==> src/rtl/sar_convertidor.sv <==
// sar_convertidor: successive-approximation controller for the 5-bit
// magnitude comparator. Drives trial codes on dac_o, reads the decision back
// on cmp_i and resolves the unknown level MSB first, one bit per step.
module sar_convertidor #(
  parameter int WIDTH  = 5,
  parameter int SETTLE = 1
) (
  input  logic             clk,
  input  logic             rst_n,
  input  logic             start_i,
  input  logic             cmp_i,
  output logic [WIDTH-1:0] dac_o,
  output logic             busy_o,
  output logic             done_o,
  output logic [WIDTH-1:0] result_o
);

  localparam int IW = (WIDTH > 1) ? $clog2(WIDTH) : 1;
  localparam int CW = (SETTLE > 1) ? $clog2(SETTLE) : 1;

  localparam logic [1:0] S_IDLE  = 2'd0;
  localparam logic [1:0] S_TRIAL = 2'd1;
  localparam logic [1:0] S_DONE  = 2'd2;

  localparam logic [IW-1:0]    IDX_TOP  = IW'(WIDTH - 1);
  localparam logic [IW-1:0]    IDX_ONE  = IW'(1);
  localparam logic [CW-1:0]    CNT_LAST = CW'(SETTLE - 1);
  localparam logic [CW-1:0]    CNT_ONE  = CW'(1);
  localparam logic [WIDTH-1:0] MSB_ONLY = {1'b1, {(WIDTH-1){1'b0}}};

  logic [1:0]       state_q,  state_d;
  logic [WIDTH-1:0] dac_q,    dac_d;
  logic             busy_q,   busy_d;
  logic             done_q,   done_d;
  logic [WIDTH-1:0] result_q, result_d;
  logic [IW-1:0]    idx_q,    idx_d;
  logic [CW-1:0]    cnt_q,    cnt_d;
  logic [IW-1:0]    idx_dec_s;

  assign idx_dec_s = idx_q - IDX_ONE;

  // Next-state logic: start handling, per-bit settle/decide, done strobe.
  always_comb begin
    state_d  = state_q;
    dac_d    = dac_q;
    busy_d   = busy_q;
    done_d   = 1'b0;
    result_d = result_q;
    idx_d    = idx_q;
    cnt_d    = cnt_q;
    case (state_q)
      S_IDLE: begin
        dac_d  = {WIDTH{1'b0}};
        busy_d = 1'b0;
        if (start_i) begin
          state_d = S_TRIAL;
          dac_d   = MSB_ONLY;
          busy_d  = 1'b1;
          idx_d   = IDX_TOP;
          cnt_d   = {CW{1'b0}};
        end else begin
          state_d = S_IDLE;
        end
      end
      S_TRIAL: begin
        if (cnt_q == CNT_LAST) begin
          // cmp_i=1 means the trial overshoots the level: drop this bit.
          if (cmp_i) begin
            dac_d[idx_q] = 1'b0;
          end else begin
            dac_d[idx_q] = 1'b1;
          end
          cnt_d = {CW{1'b0}};
          if (idx_q == {IW{1'b0}}) begin
            state_d  = S_DONE;
            result_d = dac_d;
            busy_d   = 1'b0;
            done_d   = 1'b1;
            idx_d    = IDX_TOP;
          end else begin
            idx_d            = idx_dec_s;
            dac_d[idx_dec_s] = 1'b1;
          end
        end else begin
          cnt_d = cnt_q + CNT_ONE;
        end
      end
      S_DONE: begin
        state_d = S_IDLE;
        dac_d   = {WIDTH{1'b0}};
        busy_d  = 1'b0;
      end
      default: begin
        state_d = S_IDLE;
        dac_d   = {WIDTH{1'b0}};
        busy_d  = 1'b0;
        idx_d   = IDX_TOP;
        cnt_d   = {CW{1'b0}};
      end
    endcase
  end

  // State and output registers; reset aborts any conversion in progress.
  always_ff @(posedge clk or negedge rst_n) begin
    if (!rst_n) begin
      state_q  <= S_IDLE;
      dac_q    <= {WIDTH{1'b0}};
      busy_q   <= 1'b0;
      done_q   <= 1'b0;
      result_q <= {WIDTH{1'b0}};
      idx_q    <= IDX_TOP;
      cnt_q    <= {CW{1'b0}};
    end else begin
      state_q  <= state_d;
      dac_q    <= dac_d;
      busy_q   <= busy_d;
      done_q   <= done_d;
      result_q <= result_d;
      idx_q    <= idx_d;
      cnt_q    <= cnt_d;
    end
  end

  assign dac_o    = dac_q;
  assign busy_o   = busy_q;
  assign done_o   = done_q;
  assign result_o = result_q;

endmodule
==> config.mk <==
export PLATFORM = ihp-sg13g2
export DESIGN_NAME = sar_convertidor
export DESIGN_NICKNAME = d
export VERILOG_FILES = /design/src/rtl/sar_convertidor.sv
export SDC_FILE = /design/constraint.sdc
export NUM_CORES = 1
export LEC_CHECK = 0
export ABC_AREA = 0
export BUFFER_PORTS_ARGS = -buffer_cell sg13g2_buf_2
export CAP_MARGIN = 20
export CORE_MARGIN = 25
export CORE_UTILIZATION = 30
export DETAILED_ROUTE_END_ITERATION = 12
export PLACE_DENSITY = 0.54
export SYNTH_ARGS = -nofsm -noshare
export SYNTH_HDL_FRONTEND = slang
export SYNTH_SLANG_ARGS = --single-unit
export TNS_END_PERCENT = 10
==> constraint.sdc <==
create_clock -name clk -period 1.7 [get_ports clk]
set_clock_uncertainty 0.1 [all_clocks]
set_input_delay 0.34 -clock clk [delete_from_list [all_inputs] [get_ports clk]]
set_output_delay 0.34 -clock clk [all_outputs]
set_load 0.005 [all_outputs]
==> ihp-sg13g2_excerpts/config.mk <==
# Some lines of ihp-sg13g2/config.mk
# A value set with ?= is a default, which the design's own settings replace.
export DONT_USE_CELLS += \
sg13g2_lgcp_1 \
sg13g2_sighold \
sg13g2_slgcp_1 \
sg13g2_dfrbp_2
export CORE_MARGIN ?= 17.5
export PLACE_DENSITY ?= 0.65
export MIN_ROUTING_LAYER    ?= Metal2
export MAX_ROUTING_LAYER    ?= Metal5
==> ihp-sg13g2_excerpts/tech.lef <==
# Some lines of ihp-sg13g2/lef/sg13g2_tech.lef
LAYER Metal1
  TYPE ROUTING ;
  DIRECTION HORIZONTAL ;
  PITCH 0.42 ;
  WIDTH 0.16 ;
END Metal1
LAYER Metal2
  TYPE ROUTING ;
  DIRECTION VERTICAL ;
  PITCH 0.48 ;
  WIDTH 0.20 ;
END Metal2
LAYER Metal3
  TYPE ROUTING ;
  DIRECTION HORIZONTAL ;
  PITCH 0.42 ;
  WIDTH 0.20 ;
END Metal3
LAYER Metal4
  TYPE ROUTING ;
  DIRECTION VERTICAL ;
  PITCH 0.48 ;
  WIDTH 0.20 ;
END Metal4
LAYER Metal5
  TYPE ROUTING ;
  DIRECTION HORIZONTAL ;
  PITCH 0.42 ;
  WIDTH 0.20 ;
END Metal5
# Some lines of ihp-sg13g2/lef/sg13g2_stdcell.lef
SITE CoreSite
  CLASS CORE ;
  SIZE 0.48 BY 3.78 ;
END CoreSite
==> ihp-sg13g2_excerpts/setRC.tcl <==
# Some lines of ihp-sg13g2/setRC.tcl
# kohm/um and pF/um, for estimates until the routed wires are extracted.
set_layer_rc -layer Metal2 -resistance 2.53519E-03 -capacitance 1.69121E-04
set_layer_rc -layer Metal3 -resistance 1.54329E-03 -capacitance 1.82832E-04
set_layer_rc -layer Metal4 -resistance 6.31424E-04 -capacitance 1.66454E-04
set_layer_rc -layer Metal5 -resistance 6.84051E-04 -capacitance 8.57431E-05
set_wire_rc -signal -resistance 2.07259E-03 -capacitance 1.73072E-04
set_wire_rc -clock -resistance 2.48603E-03 -capacitance 1.44812E-04
==> ihp-sg13g2_excerpts/cells.lib <==
/* An excerpt, not the whole library; the values are those that the flow read. It holds, for a
   selection of cell families, the type with the most total area after synthesis (run 1). It also
   covers part of the worst setup path after synthesis (run 1). Some of that path's arcs have their
   delay table, in full. Other cells, attributes and tables are omitted. */
/* ihp-sg13g2/lib/sg13g2_stdcell_typ_1p20V_25C.lib */
library (sg13g2_stdcell_typ_1p20V_25C) {
  delay_model : table_lookup;
  capacitive_load_unit (1,pf);
  leakage_power_unit : "1pW";
  time_unit : "1ns";
  voltage_unit : "1V";
  input_threshold_pct_fall : 50;
  input_threshold_pct_rise : 50;
  nom_temperature : 25;
  nom_voltage : 1.2;
  output_threshold_pct_fall : 50;
  output_threshold_pct_rise : 50;
  slew_lower_threshold_pct_fall : 20;
  slew_lower_threshold_pct_rise : 20;
  slew_upper_threshold_pct_fall : 80;
  slew_upper_threshold_pct_rise : 80;
  operating_conditions (sg13g2_stdcell_typ_1p20V_25C) {
    process : 1;
    temperature : 25;
    voltage : 1.2;
  }
  lu_table_template (TIMING_DELAY_7x7ds1) {
    variable_1 : input_net_transition;
    variable_2 : total_output_net_capacitance;
  }
  cell (sg13g2_a21oi_1) {
    area : 9.072;
    cell_leakage_power : 114.477;
    pin (Y) {
      direction : "output";
      function : "!((A1*A2)+B1)";
    }
    pin (A1) {
      direction : "input";
      capacitance : 0.00301392;
    }
    pin (A2) {
      direction : "input";
      capacitance : 0.00304949;
    }
    pin (B1) {
      direction : "input";
      capacitance : 0.00287829;
    }
  }
  cell (sg13g2_buf_4) {
    area : 14.5152;
    pin (X) {
      direction : "output";
      function : "A";
      timing () {
        related_pin : "A";
        timing_sense : positive_unate;
        timing_type : combinational;
        cell_fall (TIMING_DELAY_7x7ds1) {
          index_1 ("0.0186, 0.0966, 0.174, 0.3294, 0.6408, 1.263, 2.5074");
          index_2 ("0.001, 0.0936, 0.156, 0.2592, 0.432, 0.72, 1.2");
          values ( \
            "0.0624446, 0.126646, 0.162059, 0.219971, 0.3164, 0.47678, 0.744084", \
            "0.0998451, 0.165055, 0.200625, 0.258456, 0.354944, 0.515315, 0.782426", \
            "0.124525, 0.191821, 0.227359, 0.285247, 0.381483, 0.541902, 0.809068", \
            "0.159644, 0.231784, 0.267445, 0.325087, 0.421314, 0.581694, 0.848629", \
            "0.206049, 0.287523, 0.324136, 0.381138, 0.476863, 0.636349, 0.903047", \
            "0.260422, 0.356317, 0.393672, 0.451581, 0.546171, 0.704788, 0.970741", \
            "0.316414, 0.433542, 0.476436, 0.536923, 0.632485, 0.792146, 1.05667" \
          );
        }
      }
    }
    pin (A) {
      direction : "input";
      capacitance : 0.00370215;
    }
  }
  cell (sg13g2_dfrbpq_1) {
    area : 48.9888;
    cell_leakage_power : 510.516;
    pin (Q) {
      direction : "output";
      function : "IQ";
      timing () {
        related_pin : "CLK";
        timing_sense : non_unate;
        timing_type : rising_edge;
        cell_rise (TIMING_DELAY_7x7ds1) {
          index_1 ("0.0186, 0.0966, 0.174, 0.3294, 0.6408, 1.263, 2.5074");
          index_2 ("0.001, 0.0234, 0.039, 0.0648, 0.108, 0.18, 0.3");
          values ( \
            "0.156312, 0.221556, 0.264872, 0.336742, 0.456284, 0.655461, 0.98727", \
            "0.193883, 0.259702, 0.303134, 0.374646, 0.494267, 0.693571, 1.02603", \
            "0.219552, 0.28525, 0.328671, 0.400172, 0.519756, 0.718981, 1.05283", \
            "0.258003, 0.323679, 0.367198, 0.438686, 0.558207, 0.75734, 1.0894", \
            "0.313349, 0.378983, 0.422406, 0.494019, 0.613563, 0.812697, 1.14462", \
            "0.389671, 0.455303, 0.498808, 0.570266, 0.689911, 0.889149, 1.22102", \
            "0.492522, 0.55849, 0.601935, 0.673454, 0.793027, 0.992345, 1.32417" \
          );
        }
      }
    }
    pin (CLK) {
      direction : "input";
      capacitance : 0.00276968;
    }
    pin (D) {
      direction : "input";
      capacitance : 0.00141962;
    }
    pin (RESET_B) {
      direction : "input";
      capacitance : 0.00508666;
    }
    ff (IQ,IQN) {
      clear : "RESET_B'";
      clocked_on : "CLK";
      next_state : "D";
    }
  }
  cell (sg13g2_mux2_1) {
    area : 18.144;
    cell_leakage_power : 246.339;
    pin (X) {
      direction : "output";
      function : "(!S*A0)+(S*A1)";
    }
    pin (A0) {
      direction : "input";
      capacitance : 0.00278055;
    }
    pin (A1) {
      direction : "input";
      capacitance : 0.00288461;
    }
    pin (S) {
      direction : "input";
      capacitance : 0.00505031;
    }
  }
  cell (sg13g2_nand2b_1) {
    area : 9.072;
    cell_leakage_power : 128.618;
    pin (Y) {
      direction : "output";
      function : "!(!A_N*B)";
    }
    pin (A_N) {
      direction : "input";
      capacitance : 0.00224218;
    }
    pin (B) {
      direction : "input";
      capacitance : 0.00302537;
    }
  }
}
# The excerpt's cells in the synthesized netlist (run 1)
[synth_cells_by_type]
columns = ["lib_cell", "n", "area_um2"]
rows = [
  ["dfrbpq_1", 16, 783.8],
  ["mux2_1", 6, 108.9],
  ["a21oi_1", 5, 45.4],
  ["nand2b_1", 4, 36.3],
  ["buf_4", 1, 14.5],
  ["other types (15)", 36, 324.7],
  ["total", 68, 1313.6],
]

# Cell delays on the worst setup path before layout (run 1)
# Ideal clock, no wire load.
[synth_path_start]
path_type = "register to register"
launch_clk_at_ns = 0.0000
[synth_arcs]
columns = ["lib_cell", "arc", "edges", "input_transition_ns", "fanout", "load_cap_pF", "cell_delay_ns"]
rows = [
  ["dfrbpq_1", "CLK->Q", "rise->rise", 0.0000, 7, 0.0230, 0.2113],
  ["nand2b_1", "B->Y", "rise->fall", 0.1016, 1, 0.0036, 0.0743],
  ["buf_4", "A->X", "fall->fall", 0.0438, 9, 0.0289, 0.0940],
  ["nor3_2", "B->Y", "fall->rise", 0.0374, 6, 0.0269, 0.1870],
  ["mux2_1", "S->X", "rise->fall", 0.2088, 1, 0.0014, 0.2014],
]
[synth_capture]
t_arrival_ns = 0.7680
required_time_ns = 1.4781
slack_ns = 0.7101

==> run_results.csv, run 1 <==
group,metric,value,unit
run_status,outcome,"complete, no violations",
clock_network,holdBufCountCts,0,
global_routing,antenna_found_initial,0,
pwr,comb_power_share,31.4,%
floorplan,die_area,13500,um2
clock_network,postCtsSetupBuffers,0,
clock_network,numCtsBuffers,5,
clock_network,h-tree-depth,2,
pwr,internal_power,0.001031,W
routing,wl_metal4,58,um
pwr,peakVddDrop,5.161,mV
critical_path,crit_path_top_delay_cell,"nor3_2",
timing,totalNegativeSetupSlack,0,ns
critical_path,worst_setup_path_start_kind,"register",
synthesis,synthesis.area,1314,um2
finish,mostFrequentLayoutCells,"buf_2 (20), dfrbpq_1 (16), mux2_1 (6), buf_1 (6)",
timing,grt_setup_unrepaired,"no",
placement,place_hpwl,1852,um
floorplan,die_h,116.2,um
timing,finalSetupViolCount,0,
clock_network,cts.sinks,16,
timing,relSlewSlack,89.96,%
routing,routed.top_layer,"Metal4",
finish,num_antenna_cells,0,
finish,area_growth,14.92,%
synthesis,synth-seq-cells,16,
critical_path,crit_path_end_kind,"register",
timing,hold_slack,0.1761,ns
critical_path,cpPeakStageDelay,0.24,ns
routing,wl_metal2,1078,um
timing,worst_pin_slew,0.2516,ns
clock_network,ctsResizeCount,0,
timing,layout_min_cycle_time,1.062,ns
synthesis,yosys_warnings,1,
finish,n_fill_cell,270,
finish,final_cells,91,
synthesis,ys_seq_area_share,59.67,%
global_routing,grt-ovfl-total,0,
routing,metal3WireLength,1230,um
global_routing,grt_pass1_wl,3664,um
critical_path,worstPathCellList,"nand2b_1 > nor3_2 > mux2_1",
global_routing,grt_max_degree,9,
floorplan,ios,16,
clock_network,insertion_delay,0.18,ns
synthesis,syn_inst,68,
routing,avgViaCountPerCell,6.033,
placement,portBuffers,15,
routing,drtIter0Drc,34,
placement,dp.cells,86,
finish,final_area,1510,um2
pwr,power_switching,0.0003565,W
clock_network,cts_buffer_depth,2,
clock_network,path_clk_slew,0.05,ns
synthesis,synth_ff_type,"dfrbpq_1",
timing,finalCritPeriodShare,62.46,%
run,maxCapViolCount,0,
clock_network,cts_tree,"done",
floorplan,core_area,4195,um2
finish,drive_gt1_share,23.08,%
pwr,p_clk_share,10.1,%
floorplan,nWellTaps,0,
synthesis,synth.avg_cell_area,19.32,um2
pwr,p_leak,174.4,nW
floorplan,die_width,116.2,um
routing,drc,0,
synthesis,synth_nets,72,
timing,fmax,0.9418,GHz
routing,ant_nets,0,
placement,place_congestion,0.4848,
synthesis,synthDistinctLibCells,20,
critical_path,required,1.66,ns
timing,slew_viol_final,0,
worst_hold_path,hold_path.class,"register to register",
clock_network,cts-root-buf,"buf_2",
pwr,seq_power_share,58.5,%
finish,post-route-util,35.99,%
critical_path,critPathKind,"register to register",
placement,place_area,1464,um2
floorplan,start_util,31.31,%
timing,drv_fanout,0,
routing,wl_per_cell,26.01,um
global_routing,grt_util_all_layers,2.581,%
global_routing,grt_pass1_vias,571,
floorplan,fp-row-count,17,
pwr,switching_share,25.68,%
critical_path,critPathArrivalTime,1.03,ns
routing,num_vias,549,
finish,final_net_count,97,
routing,drt-pass1-iter-count,4,
routing,wl,2367,um
timing,finalHoldViolCount,0,
pwr,power_density,919.4,nW/um2
critical_path,cp_max_fo,6,
finish,final_common_cell,"buf_2",
==> synth_stat cells, drive strengths merged, types with 3 or more instances <==
cell type  instances  area (um2)
a21o               3       38.10
a21oi              5       45.36
buf                3       29.03
dfrbpq            16       783.8
inv                5       27.22
mux2               6       108.9
nand2b             4       36.29
nor2               5       36.29
nor2b              3       27.22
nor3               5       52.62
o21ai              4       36.29
==> metrics by stage <==
stage          total power (W)  worst slack [ns]
4_1_cts               0.001410            0.6281
3_5_place_dp          0.001269            0.6534
2_1_floorplan         0.001100            0.7101
6_report              0.001388            0.6382
3_3_place_gp          0.001265            0.6535
5_1_grt               0.001480            0.5564
==> cell type report <==
cell class / instances / area [um2] / share of cell area (%)
flip-flops and latches: 16 / 783.8 / 51.92
multi-input cells: 44 / 473.6 / 31.37
repair buffers: 21 / 179.6 / 11.90
clock buffers: 5 / 45.36 / 3.005
inverters: 5 / 27.22 / 1.803
==> power by group through the flow <==
stage | Clock [W] | Combinational (W) | Sequential (W)
after floorplan | 0 | 0.000293 | 0.000808
after global placement | 0 | 0.000446 | 0.000819
after detailed placement | 0 | 0.000448 | 0.000822
after CTS | 0.000146 | 0.000449 | 0.000815
after global routing | 0.000159 | 0.000492 | 0.000829
final | 0.000140 | 0.000436 | 0.000811
==> cells by family after synthesis <==
kind of cell           count (synthesis)  synth area share (%)
muxes                                  6                 8.288
and+or+nand+nor                       23                 15.88
DFF                                   16                 59.67
AOI/OAI and AO/OA                     15                 11.87
buffers and inverters                  8                 4.282
==> sequential cells by signal (all words and copies together), names as in the netlist <==
signal    flops
state_q       2
dac_o         5
result_o      5
idx_q         3
done_o        1
==> routing by layer <==
layer | GRT usage [%] | up-vias
Metal1 | - | 293
Metal5 | 0 | -
Metal4 | 0 | 0
Metal2 | 5.844 | 248
Metal3 | 4.602 | 8
==> path summary, 6_finish.rpt <==
kind,startpoint,end,slack [ns],depth (start not counted)
worst max-delay path,idx_q[1],result_o[1],0.64,3
worst min-delay path,state_q[1],dac_o[4],0.18,1
worst max register to register,idx_q[1],result_o[1],0.64,3
worst min register to register,state_q[1],dac_o[4],0.18,1
max in group asynchronous,rst_n,result_o[1],0.97,2
min in group asynchronous,rst_n,idx_q[1],0.26,1
==> worst max-delay path, delay by kind of cell, from the launching register on <==
| kind | cells | cell delay [ns] |
|---|---|---|
| mux | 1 | 0.21 |
| flops | 1 | 0.22 |
| simple gates | 2 | 0.41 |
(Power assumes the default switching activity.)
==> run 2, diff against run 1 <==
Clock period 1.7 ns to 1 ns, I/O delays scaled along.
==> run 2 against run 1 <==
  * Maximum frequency up 14%
  * Sequential share of layout area down 1.3 points
  * Cell area grew 2.5%
  * First-iteration DRC count decreased by 2.9%
  * Critical path type unchanged
  * Sequential power up 69%
  * Die area did not move
  * Critical endpoint is now dac_o[2]
  * Non-clock buffer count grew 4
  * Register-to-register slack worse by 0.57 ns
==> run_results.csv, run 2 (same netlist as run 1, synthesis figures left out) <==
group,metric,value,unit
routing,ant_nets,0,
pwr,switching_share,25.42,%
run_status,outcome,"complete, no violations",
critical_path,r2r-start,"idx_q[1]",
timing,grt_setup_unrepaired,"no",
worst_hold_path,hold_path.class,"input port to asynchronous set/reset pin",
critical_path,cpPeakStageDelay,0.22,ns
global_routing,grt_pass1_wl,3556,um
timing,relSlewSlack,92.26,%
clock_network,path_clk_slew,0.05,ns
finish,mostFrequentLayoutCells,"buf_2 (21), dfrbpq_1 (16), buf_1 (8)",
finish,drive_gt1_share,24.21,%
routing,wl,2304,um
global_routing,grt-ovfl-total,0,
finish,final_common_cell,"buf_2",
floorplan,die_width,116.2,um
global_routing,grt_max_degree,9,
critical_path,critPathArrivalTime,0.91,ns
floorplan,die_h,116.2,um
floorplan,fp-row-count,17,
critical_path,required,0.97,ns
timing,totalNegativeSetupSlack,0,ns
critical_path,worstRegToRegCells,4,
clock_network,cts_tree,"done",
finish,final_net_count,101,
critical_path,path_buf_inv,1,
global_routing,antenna_found_initial,0,
placement,place_congestion,0.4760,
pwr,p_clk_share,9.7,%
placement,portBuffers,15,
timing,finalSetupViolCount,0,
critical_path,worstPathCellList,"buf_1 > and2_1 > mux2_1 > nor2b_1",
placement,place_hpwl,1796,um
finish,area_growth,17.82,%
routing,num_vias,563,
routing,drt-pass1-iter-count,4,
pwr,power_switching,0.0006073,W
pwr,comb_power_share,32.9,%
floorplan,start_util,31.31,%
timing,finalCritPeriodShare,93.42,%
timing,layout_min_cycle_time,0.9342,ns
pwr,seq_power_share,57.4,%
critical_path,worst_setup_path_start_kind,"register",
clock_network,numCtsBuffers,5,
clock_network,cts-root-buf,"buf_2",
clock_network,ctsResizeCount,0,
critical_path,critPathKind,"register to register",
timing,finalHoldViolCount,0,
critical_path,reg2reg_setup_slack,0.07,ns
timing,worst_pin_slew,0.1941,ns
critical_path,critPathTopFamily,"flip-flops",
clock_network,insertion_delay,0.18,ns
finish,num_antenna_cells,0,
timing,slew_viol_final,0,
floorplan,ios,16,
floorplan,nWellTaps,0,
critical_path,r2r_end,"dac_o[2]",
clock_network,cts.sinks,16,
critical_path,cp_max_fo,7,
routing,drc,0,
placement,place_ws,0.07377,ns
routing,wl_per_cell,24.25,um
routing,drtIter0Drc,33,
global_routing,grt_util_all_layers,2.507,%
clock_network,postCtsSetupBuffers,0,
floorplan,core_area,4195,um2
clock_network,h-tree-depth,2,
clock_network,holdBufCountCts,0,
critical_path,crit_path_end_kind,"register",
timing,fmax,1.070,GHz
global_routing,grt_pass1_vias,551,
clock_network,cts_buffer_depth,2,
run,maxCapViolCount,0,
routing,avgViaCountPerCell,5.926,
pwr,peakVddDrop,6.481,mV
floorplan,die_area,13500,um2
pwr,power_density,1544,nW/um2
critical_path,crit_path_top_delay_cell,"dfrbpq_1",
pwr,internal_power,0.001782,W
pwr,p_leak,171.6,nW
timing,setup_ws,0.06580,ns
timing,drv_fanout,0,
[run 2: cell count changes in the layout (fill, tap and decap cells not counted)]
cell	change
buf_1	+2
buf_2	+1
buf_4	+1
[run 2: through the flow]
| step | utilization, % | power [W] | instance area, um2 | hold WS (ns) | cells |
|---|---|---|---|---|---|
| global placement | 35.81 | 0.002182 | 1502 | 0.1509 | 90 |
| floorplan | - | 0.001871 | 1314 | 0.1360 | 68 |
| finish | 36.89 | 0.002389 | 1548 | 0.08473 | 95 |
| global route | 36.89 | 0.002554 | 1548 | 0.06280 | 95 |
| detailed placement | 35.81 | 0.002189 | 1502 | 0.1488 | 90 |
| CTS | 36.89 | 0.002428 | 1548 | 0.07359 | 95 |
[run 2: area by class of cell]
| type | instances | area, um2 |
|---|---|---|
| Fill cell | 276 | 2647 |
| Sequential cell | 16 | 783.8 |
| Multi-Input combinational cell | 44 | 473.6 |
| Timing Repair Buffer | 25 | 217.7 |
| Clock buffer | 5 | 45.36 |
| Inverter | 5 | 27.22 |
[run 2: how the worst max path moves through the flow]
stage,start,to,slack (ns),cells after the start
floorplan,state_q[0],result_o[3],0.01,4
finish,idx_q[1],dac_o[2],0.07,4
CTS,idx_q[1],dac_o[2],0.08,4
detailed placement,idx_q[1],dac_o[2],0.07,4
global route,idx_q[1],dac_o[2],0.01,4
global placement,idx_q[1],dac_o[2],0.1,4
[run 2: layer usage]
layer | routed length, um | track usage, % | vias up
Metal3 | 1168 | 4.524 | 13
Metal1 | - | - | 303
Metal4 | 49 | 0 | 0
Metal5 | 0 | 0 | -
Metal2 | 1086 | 5.607 | 247
[run 2: power groups by stage]
stage | Clock [W] | Sequential (W) | Combinational (W)
floorplan | 0 | 0.00137 | 0.000498
global placement | 0 | 0.00139 | 0.000794
detailed placement | 0 | 0.00139 | 0.000801
CTS | 0.000244 | 0.00138 | 0.000808
global route | 0.000269 | 0.00140 | 0.000888
finish | 0.000231 | 0.00137 | 0.000787
==> run 3, diff against run 2 <==
Settings changed: SETUP_SLACK_MARGIN from default to 0.4.
==> run 3 against run 2 <==
  * Register-to-register slack better by 0.05 ns
  * Via count increased by 0.36%
  * Clock power increased by 16%
  * Global-route usage is 0.27 points higher
  * Critical path depth is the same
  * Clock-buffer cell count is 2 higher
  * Utilization grew 1.6 points
  * Final cell count up 4.2%
==> run_results.csv, run 3 (same netlist as run 1, synthesis figures left out) <==
group,metric,value,unit
run_status,outcome,"complete, no violations",
floorplan,ios,16,
clock_network,numCtsBuffers,5,
timing,slew_viol_final,0,
floorplan,die_area,13500,um2
global_routing,antenna_found_initial,0,
timing,totalNegativeSetupSlack,0,ns
timing,finalCritPeriodShare,88.37,%
finish,final_common_cell,"buf_2",
clock_network,holdBufCountCts,0,
finish,area_growth,22.93,%
pwr,finalPower,0.002513,W
run,maxCapViolCount,0,
global_routing,use_metal3,4.992,%
global_routing,grt_pass1_wl,3960,um
routing,drt-pass1-iter-count,4,
critical_path,path_buf_inv,1,
finish,n_fill_cell,277,
placement,dp.cells,90,
timing,finalSetupViolCount,0,
clock_network,h-tree-depth,2,
clock_network,path_clk_slew,0.05,ns
routing,avgViaCountPerCell,5.707,
timing,fmax,1.132,GHz
finish,num_antenna_cells,0,
finish,mostFrequentLayoutCells,"buf_2 (25), dfrbpq_1 (13), buf_1 (7)",
placement,portBuffers,15,
global_routing,grt_util_all_layers,2.781,%
clock_network,cts_tree,"done",
routing,drc,0,
routing,wl,2524,um
global_routing,grt_use_metal2,6.252,%
finish,final_cells,99,
timing,finalHoldViolCount,0,
floorplan,start_util,31.31,%
pwr,power_density,1556,nW/um2
finish,drive_gt1_share,33.33,%
floorplan,die_width,116.2,um
finish,multiInputGateArea,482.6,um2
placement,place_hpwl,1869,um
worst_hold_path,hold_path.class,"input port to asynchronous set/reset pin",
floorplan,fp-row-count,17,
critical_path,required,0.97,ns
timing,relSlewSlack,93.85,%
timing,hold_slack,0.08456,ns
global_routing,grt-ovfl-total,0,
clock_network,cts_buffer_depth,2,
finish,seq_area,789.3,um2
critical_path,crit_path_end_kind,"register",
global_routing,use_metal4,0,%
global_routing,top_usage_layer,"Metal2",
critical_path,cp_max_fo,6,
timing,worst_pin_slew,0.1542,ns
critical_path,critPathKind,"register to register",
critical_path,critPathTopFamily,"simple AND/OR/NAND/NOR gates",
clock_network,insertion_delay,0.18,ns
floorplan,nWellTaps,0,
placement,place_congestion,0.4848,
routing,ant_nets,0,
critical_path,cpPeakStageDelay,0.19,ns
global_routing,grt_max_degree,9,
critical_path,worst_setup_path_start_kind,"register",
timing,drv_fanout,0,
pwr,peakVddDrop,8.720,mV
finish,final_net_count,103,
routing,drtIter0Drc,53,
placement,place_area,1508,um2
global_routing,grt_pass1_vias,611,
clock_network,cts-root-buf,"buf_2",
clock_network,cts.sinks,16,
routing,wl_per_cell,25.49,um
finish,final_area,1615,um2
timing,grt_setup_unrepaired,"yes",
pwr,p_leak,167.0,nW
floorplan,die_h,116.2,um
critical_path,worstPathCellList,"nand2b_2 > nor3_2 > buf_8 > mux2_1",
timing,layout_min_cycle_time,0.8837,ns
critical_path,crit_path_top_delay_cell,"dfrbpq_1",
floorplan,core_area,4195,um2
critical_path,critPathArrivalTime,0.86,ns
routing,num_vias,565,
==> run 3: worst paths after layout <==
kind                       slack, ns  cells after the start        start           to
setup / recovery                0.12                      4     idx_q[1]  result_o[0]
hold reg to reg                 0.22                      1  result_o[1]  result_o[1]
hold / removal                  0.08                      1        rst_n   state_q[0]
setup reg to reg                0.12                      4     idx_q[1]  result_o[0]
max in group asynchronous       0.52                      2        rst_n  result_o[1]
min in group clk                0.14                      3      start_i   state_q[0]
==> run 3: per-stage QoR <==
stage / worst slack, ns / util, %
finish: 0.1163 / 38.49
floorplan: 0.04184 / -
detailed placement: 0.07280 / 35.94
CTS: 0.1080 / 38.32
global placement: 0.09931 / 35.94
global route: 0.05636 / 38.49
==> run 3: metal layers <==
layer	up-vias	wire length (um)
Metal1	307	-
Metal2	249	1255
Metal3	9	1217
Metal4	0	51
Metal5	-	0
==> run 3: cell type report <==
cell class              instances  area share (%)
flip-flops and latches         16           48.88
multi-input cells              44           29.89
clock buffers                   7           3.708
inverters                       5           1.685
repair buffers                 27           15.84
==> run 3: repair_timing <==
item | in CTS | in global routing
gates resized for setup | 7 | 2
pin swaps | 1 | 1
endpoints found under the setup margin | 28 | 28
setup buffers | 2 | 0
==> run 3: power breakdown <==
group / internal (W) / total, W / switching [W]
combinational: 0.000477 / 0.000863 / 0.000386
sequential: 0.00127 / 0.00138 / 0.000114
clock: 0.000121 / 0.000269 / 0.000148
total: 0.00187 / 0.00251 / 0.000647
